<file path="src/rtl/esdi_pkg.sv">
// ESDI command engine shared definitions.
// Holds the FSM states, the default payload width and the parity helper.
package esdi_pkg;

    localparam int CMD_BITS_DEF = 16;

    typedef enum logic [2:0] {
        IDLE,
        SELECT,
        CMD_SETUP,
        CMD_REQ,
        CMD_REL,
        STAT_REQ,
        STAT_REL,
        DONE
    } esdi_state_e;

    // Bit that makes payload plus parity carry an odd number of ones.
    function automatic logic odd_parity(input logic [63:0] v);
        return ~(^v);
    endfunction

endpackage

</file>
<file path="src/rtl/esdi_sync.sv">
// Reset-clearable multi-flop synchroniser for one asynchronous drive line.
// The output is the last stage of the chain.
module esdi_sync #(
    parameter int STAGES = 2
) (
    input  logic clk,
    input  logic rst,
    input  logic d_i,
    output logic q_o
);

    logic [STAGES-1:0] sync_q;

    // Shift the asynchronous level through the flop chain.
    always_ff @(posedge clk) begin
        if (rst) begin
            sync_q <= '0;
        end else begin
            sync_q <= (sync_q << 1) | STAGES'(d_i);
        end
    end

    assign q_o = sync_q[STAGES-1];

endmodule

</file>
<file path="src/rtl/esdi_cmd_engine.sv">
// ESDI serial command/status engine: sends an odd-parity command frame
// bit by bit over a REQ/ACK handshake and optionally reads a status frame.
module esdi_cmd_engine
    import esdi_pkg::*;
#(
    parameter int CMD_BITS       = CMD_BITS_DEF,
    parameter int NUM_DRIVES     = 4,
    parameter int SEL_ENCODED    = 0,
    parameter int SETUP_CYCLES   = 8,
    parameter int TIMEOUT_CYCLES = 65535,
    parameter int SYNC_STAGES    = 2,
    localparam int DRV_W = (NUM_DRIVES > 1) ? $clog2(NUM_DRIVES) : 1,
    localparam int SEL_W = (SEL_ENCODED != 0) ? DRV_W : NUM_DRIVES
) (
    input  logic                clk,
    input  logic                rst,
    input  logic                cmd_valid,
    output logic                cmd_ready,
    input  logic [CMD_BITS-1:0] cmd_word,
    input  logic [DRV_W-1:0]    cmd_drive,
    input  logic                cmd_read_status,
    output logic                rsp_valid,
    output logic [CMD_BITS-1:0] rsp_data,
    output logic                rsp_parity_err,
    output logic                rsp_timeout,
    output logic                esdi_transfer_req,
    output logic                esdi_command_data,
    input  logic                esdi_transfer_ack,
    input  logic                esdi_confstat_data,
    output logic [SEL_W-1:0]    esdi_drive_select
);

    localparam int CNT_MAX = (TIMEOUT_CYCLES > SETUP_CYCLES) ?
                             TIMEOUT_CYCLES : SETUP_CYCLES;
    localparam int CNT_W   = $clog2(CNT_MAX + 1);
    localparam int IDX_W   = $clog2(CMD_BITS + 1);

    localparam logic [CNT_W-1:0] SETUP_LAST = CNT_W'(SETUP_CYCLES - 1);
    localparam logic [CNT_W-1:0] TMO_LAST   = CNT_W'(TIMEOUT_CYCLES - 1);
    localparam logic [IDX_W-1:0] IDX_TOP    = IDX_W'(CMD_BITS);

    esdi_state_e         state_q;
    logic [CNT_W-1:0]    cnt_q;
    logic [IDX_W-1:0]    idx_q;
    logic [CMD_BITS:0]   frame_q;
    logic [CMD_BITS:0]   stat_q;
    logic                rd_q;
    logic                arm_q;
    logic                req_q;
    logic                cdat_q;
    logic [SEL_W-1:0]    sel_q;
    logic                rv_q;
    logic [CMD_BITS-1:0] rdata_q;
    logic                perr_q;
    logic                tmo_q;
    logic                rdy_q;

    logic [CMD_BITS:0]   frame_d;
    logic [CMD_BITS:0]   stat_d;
    logic [SEL_W-1:0]    sel_d;
    logic                ack_s;
    logic                conf_s;
    logic                tmo_hit;

    esdi_sync #(.STAGES(SYNC_STAGES)) u_sync_ack (
        .clk (clk),
        .rst (rst),
        .d_i (esdi_transfer_ack),
        .q_o (ack_s)
    );

    esdi_sync #(.STAGES(SYNC_STAGES)) u_sync_stat (
        .clk (clk),
        .rst (rst),
        .d_i (esdi_confstat_data),
        .q_o (conf_s)
    );

    // Frame to send, select pattern and next status shift value.
    always_comb begin
        frame_d = {cmd_word, odd_parity(64'(cmd_word))};
        stat_d  = {stat_q[CMD_BITS-1:0], conf_s};
        sel_d   = '0;
        if (SEL_ENCODED != 0) begin
            sel_d = SEL_W'(cmd_drive);
        end else begin
            sel_d[cmd_drive] = 1'b1;
        end
    end

    assign tmo_hit = (cnt_q == TMO_LAST);

    // Handshake FSM; every output is a register updated here.
    always_ff @(posedge clk) begin
        if (rst) begin
            state_q <= IDLE;
            cnt_q   <= '0;
            idx_q   <= '0;
            frame_q <= '0;
            stat_q  <= '0;
            rd_q    <= 1'b0;
            arm_q   <= 1'b0;
            req_q   <= 1'b0;
            cdat_q  <= 1'b0;
            sel_q   <= '0;
            rv_q    <= 1'b0;
            rdata_q <= '0;
            perr_q  <= 1'b0;
            tmo_q   <= 1'b0;
            rdy_q   <= 1'b1;
        end else begin
            rv_q  <= 1'b0;
            cnt_q <= cnt_q + CNT_W'(1);
            unique case (state_q)
                IDLE: begin
                    cnt_q <= '0;
                    if (cmd_valid && rdy_q) begin
                        frame_q <= frame_d;
                        rd_q    <= cmd_read_status;
                        sel_q   <= sel_d;
                        rdy_q   <= 1'b0;
                        state_q <= SELECT;
                    end
                end
                SELECT: begin
                    if (cnt_q == SETUP_LAST) begin
                        idx_q   <= IDX_TOP;
                        cdat_q  <= frame_q[CMD_BITS];
                        cnt_q   <= '0;
                        state_q <= CMD_SETUP;
                    end
                end
                CMD_SETUP: begin
                    if (cnt_q == SETUP_LAST) begin
                        req_q   <= 1'b1;
                        arm_q   <= 1'b0;
                        cnt_q   <= '0;
                        state_q <= CMD_REQ;
                    end
                end
                CMD_REQ: begin
                    // A stale high ACK must be seen low before it counts.
                    if (arm_q && ack_s) begin
                        req_q   <= 1'b0;
                        cnt_q   <= '0;
                        state_q <= CMD_REL;
                    end else if (tmo_hit) begin
                        req_q   <= 1'b0;
                        sel_q   <= '0;
                        rv_q    <= 1'b1;
                        rdata_q <= '0;
                        perr_q  <= 1'b0;
                        tmo_q   <= 1'b1;
                        state_q <= DONE;
                    end else if (!ack_s) begin
                        arm_q <= 1'b1;
                    end
                end
                CMD_REL: begin
                    if (!ack_s) begin
                        cnt_q <= '0;
                        if (idx_q != '0) begin
                            idx_q   <= idx_q - IDX_W'(1);
                            cdat_q  <= frame_q[idx_q - IDX_W'(1)];
                            state_q <= CMD_SETUP;
                        end else if (rd_q) begin
                            idx_q   <= IDX_TOP;
                            stat_q  <= '0;
                            req_q   <= 1'b1;
                            arm_q   <= 1'b0;
                            state_q <= STAT_REQ;
                        end else begin
                            sel_q   <= '0;
                            rv_q    <= 1'b1;
                            rdata_q <= '0;
                            perr_q  <= 1'b0;
                            tmo_q   <= 1'b0;
                            state_q <= DONE;
                        end
                    end else if (tmo_hit) begin
                        sel_q   <= '0;
                        rv_q    <= 1'b1;
                        rdata_q <= '0;
                        perr_q  <= 1'b0;
                        tmo_q   <= 1'b1;
                        state_q <= DONE;
                    end
                end
                STAT_REQ: begin
                    if (arm_q && ack_s) begin
                        stat_q  <= stat_d;
                        req_q   <= 1'b0;
                        cnt_q   <= '0;
                        state_q <= STAT_REL;
                    end else if (tmo_hit) begin
                        req_q   <= 1'b0;
                        sel_q   <= '0;
                        rv_q    <= 1'b1;
                        rdata_q <= '0;
                        perr_q  <= 1'b0;
                        tmo_q   <= 1'b1;
                        state_q <= DONE;
                    end else if (!ack_s) begin
                        arm_q <= 1'b1;
                    end
                end
                STAT_REL: begin
                    if (!ack_s) begin
                        cnt_q <= '0;
                        if (idx_q != '0) begin
                            idx_q   <= idx_q - IDX_W'(1);
                            req_q   <= 1'b1;
                            arm_q   <= 1'b0;
                            state_q <= STAT_REQ;
                        end else begin
                            sel_q   <= '0;
                            rv_q    <= 1'b1;
                            rdata_q <= stat_q[CMD_BITS:1];
                            perr_q  <= ~(^stat_q);
                            tmo_q   <= 1'b0;
                            state_q <= DONE;
                        end
                    end else if (tmo_hit) begin
                        sel_q   <= '0;
                        rv_q    <= 1'b1;
                        rdata_q <= '0;
                        perr_q  <= 1'b0;
                        tmo_q   <= 1'b1;
                        state_q <= DONE;
                    end
                end
                DONE: begin
                    cdat_q  <= 1'b0;
                    rdy_q   <= 1'b1;
                    cnt_q   <= '0;
                    state_q <= IDLE;
                end
                default: begin
                    state_q <= IDLE;
                end
            endcase
        end
    end

    assign cmd_ready         = rdy_q;
    assign rsp_valid         = rv_q;
    assign rsp_data          = rdata_q;
    assign rsp_parity_err    = perr_q;
    assign rsp_timeout       = tmo_q;
    assign esdi_transfer_req = req_q;
    assign esdi_command_data = cdat_q;
    assign esdi_drive_select = sel_q;

endmodule
</file>
<file path="config.mk">
export PLATFORM = asap7
export DESIGN_NAME = esdi_cmd_engine
export DESIGN_NICKNAME = d
export VERILOG_FILES = /design/src/rtl/esdi_pkg.sv /design/src/rtl/esdi_sync.sv /design/src/rtl/esdi_cmd_engine.sv
export SDC_FILE = /design/constraint.sdc
export NUM_CORES = 1
export LEC_CHECK = 0
export ABC_AREA = 1
export BUFFER_PORTS_ARGS = -buffer_cell BUFx4_ASAP7_75t_R
export CAP_MARGIN = 30
export CORE_ASPECT_RATIO = 0.5
export CORE_MARGIN = 3
export CORE_UTILIZATION = 65
export CORNER = TC
export CTS_CLUSTER_SIZE = 20
export DETAILED_ROUTE_END_ITERATION = 16
export GPL_ROUTABILITY_DRIVEN = 1
export PLACE_DENSITY = 0.87
export SETUP_SLACK_MARGIN = 5.0
export SLEW_MARGIN = 10
export SYNTH_ARGS = -nofsm -noshare
export SYNTH_HDL_FRONTEND = slang
export SYNTH_SLANG_ARGS = --single-unit
export TNS_END_PERCENT = 1
</file>
<file path="constraint.sdc">
# times in ps, capacitances in fF
create_clock -name clk -period 520 [get_ports clk]
set_input_delay 78 -clock clk [delete_from_list [all_inputs] [get_ports clk]]
set_output_delay 78 -clock clk [all_outputs]
set_load 2 [all_outputs]
</file>
==> qor.yml <==
status: "complete, no violations"
syn-num-nets: 708
worst_path_most_repeated_cell: "AOI21x1"
p_leak_nw: 90.0
grt_pass1_vias: 5138
grt_pass1_wl_mm: 2.47
grt.total_usage_pct: 5.98
wl_m3_microns: 742
setup_viol: 0
portBuffers: 49
core_area_sq_um: 120
regToRegSetupSlack_ps: 103
path_max_fanout: 22
drc_errors: 0
row_count: 28
detailroute.via_count: 5687
ys_warn_count: 1
synth_cell_types: 32
cpPeakStageDelay_ps: 84
diodes: 0
dp_hpwl_mm: 1.14
power_density_mw_per_mm2: 7710
ctsHoldBuffers: 0
crit_type: "reg -> reg"
hp-start: "esdi_confstat_data"
postCtsSetupBuffers: 0
area_growth_pct: 8.50
htree_levels: 3
fmax_ghz: 2.40
die_h_microns: 14.0
ctsRootBufferMaster: "BUFx4"
drive_gt1_share_pct: 31.7
final_common_cell: "DFFHQNx1"
clk_latency_ps: 67
cts_buffers: 9
fin_setup_tns_ps: 0
whs_ps: 35.5
post-route-min-period_ps: 417
cts_buffer_depth: 2
ios: 50
vias_per_cell: 7.31
place_congestion: 0.532
cp_data_arrival_time_ps: 470
finalPower_uw: 695
vdd_drop_max_uv: 3340
die_area_sq_um: 307
cp_top_family: "compound AO/OA/AOI/OAI gates"
final_cell_mix: "90 x DFFHQNx1, 87 x INVx1, 70 x NAND2x1"
clock-skew-final_ps: 5.04
holdPathEnd: "u_sync_stat.sync_q[0]"
hp-class: "in -> reg"
hold_viol_final: 0
wl_m4_microns: 149
required_ps: 573
wirelength_mm: 1.51
grt_setup_unrepaired: "false"
yosysSeqAreaShare_pct: 31.6
wl_per_cell_microns: 1.94
path_clk_slew_ps: 28
min_path_cells: 2
slew_violations: 0
tightestPinTransition_ps: 178
path_buf_inv: 3
die_w_microns: 22.0
grt-ovfl-total: 0
critical_path.cell_chain: "INVx2 -> NAND2x2 -> INVx2 -> NAND2x1 -> AOI21x1 -> AOI21x1 -> BUFx6f -> OAI21x1 -> AOI21x1"
synthCells: 684
crit_slowest_cell: "DFFHQNx1"
wl_m2_microns: 586
worstReg2RegStart: "state_q[2]"
start_util_pct: 68.9
avgSynthCellArea_sq_um: 0.121
relSlewSlack_pct: 44.5
ys_ff_latch: 90
grt_max_degree: 43
finalNetCount: 741
syn_area_sq_um: 83.0
drtAntennaViolNets: 0
critPathLaunchType: "flip-flop"
dr.pass1.iters: 4
cts_sinks: 90
cts_tree: "done"
fin_crit_sh_pct: 80.2
r2r_end: "rsp_data[4]"
cts.repair.resized: 0
maxCapViolCount: 0
r2r_cells: 9
first_iter_violations: 102
cp-end-kind: "flip-flop"
-- logic make-up after synthesis --
family	Yosys count	synth area share, %
and+or+nand+nor	225	25.6
DFF	90	31.6
xor gates and xnor gates	40	7.73
buffers and inverters	124	8.01
AOI/OAI and AO/OA	205	27.1
-- cell type report --
class                   count  area (sq um)
clock buffers              11          1.79
clock inverters             5         0.671
fillers                   627          30.4
inverters                  93          4.20
multi-input cells         470          50.1
flip-flops and latches     90          26.2
well taps                  56          1.63
repair buffers             53          5.41
-- per-stage QoR --
stage | util (%) | setup slack [ps] | instance area, sq um | std cells
3_3_place_gp | 72.7 | 117 | 87.6 | 762
4_1_cts | 74.8 | 109 | 90.0 | 778
2_1_floorplan | - | 188 | 83.0 | 684
5_1_grt | 74.8 | 88.1 | 90.0 | 778
6_report | 74.8 | 103 | 90.0 | 778
3_5_place_dp | 72.7 | 110 | 87.6 | 762
-- flip-flops by register name, summed over array words and instances, names as in the netlist, 2 cells and up --
signal              flops
state_q                 3
u_sync_ack.sync_q       2
idx_q                   5
stat_q                 17
cnt_q                  16
esdi_drive_select       4
rsp_data               16
u_sync_stat.sync_q      2
frame_q                17
-- synth_stat cells --
cell type,n,area (sq um)
INVx3,1,0.0729
AOI211x1,1,0.175
OA211x2,17,1.98
NOR3x1,6,0.962
INVx1,88,3.85
XNOR2x2,7,1.12
AND2x2,19,1.66
AOI21x1,41,4.78
AND3x1,16,1.40
INVx2,3,0.175
BUFx3,6,0.525
OR2x2,4,0.350
OAI21x1,40,4.67
BUFx2,23,1.68
AND2x4,2,0.292
AOI22x1,9,1.31
OA22x2,1,0.146
AO221x1,1,0.146
OR4x1,1,0.102
INVx4,1,0.0875
AND4x1,12,1.22
XOR2x2,33,5.29
AO21x1,30,2.62
DFFHQNx1,90,26.2
NOR2x1,60,5.25
NAND3x1,6,0.962
OA21x2,65,6.63
NAND2x2,6,0.875
NAND2x1,70,6.12
BUFx6f,1,0.146
OR3x1,23,2.01
BUFx4f,1,0.117
-- routing by layer --
| layer | up-vias | track usage [%] | share of wire [%] |
|---|---|---|---|
| M1 | 2309 | - | - |
| M2 | 3023 | 13.1 | 39 |
| M3 | 308 | 12.2 | 49 |
| M4 | 47 | 2.24 | 9.8 |
| M5 | 0 | 1.21 | 2.4 |
| M6 | 0 | 0 | 0 |
| M7 | - | 0 | 0 |
-- power by group --
part | total [mW] | switching [mW] | internal, mW
clock | 0.151 | 0.0765 | 0.0749
sequential | 0.267 | 0.0165 | 0.250
combinational | 0.276 | 0.160 | 0.116
total | 0.695 | 0.253 | 0.441
-- how the worst max path moves through the flow --
stage                     startpoint            to  slack (ps)  cells after the start
after floorplan             idx_q[0]  rsp_data[15]         188                     11
after global placement    state_q[0]  rsp_data[11]         117                      9
after detailed placement  state_q[0]   rsp_data[4]         110                      9
after CTS                 state_q[0]   rsp_data[4]         109                      9
after global routing      state_q[2]  rsp_data[11]          88                      9
final                     state_q[2]   rsp_data[4]         103                      9
(Power assumes the default switching activity.)
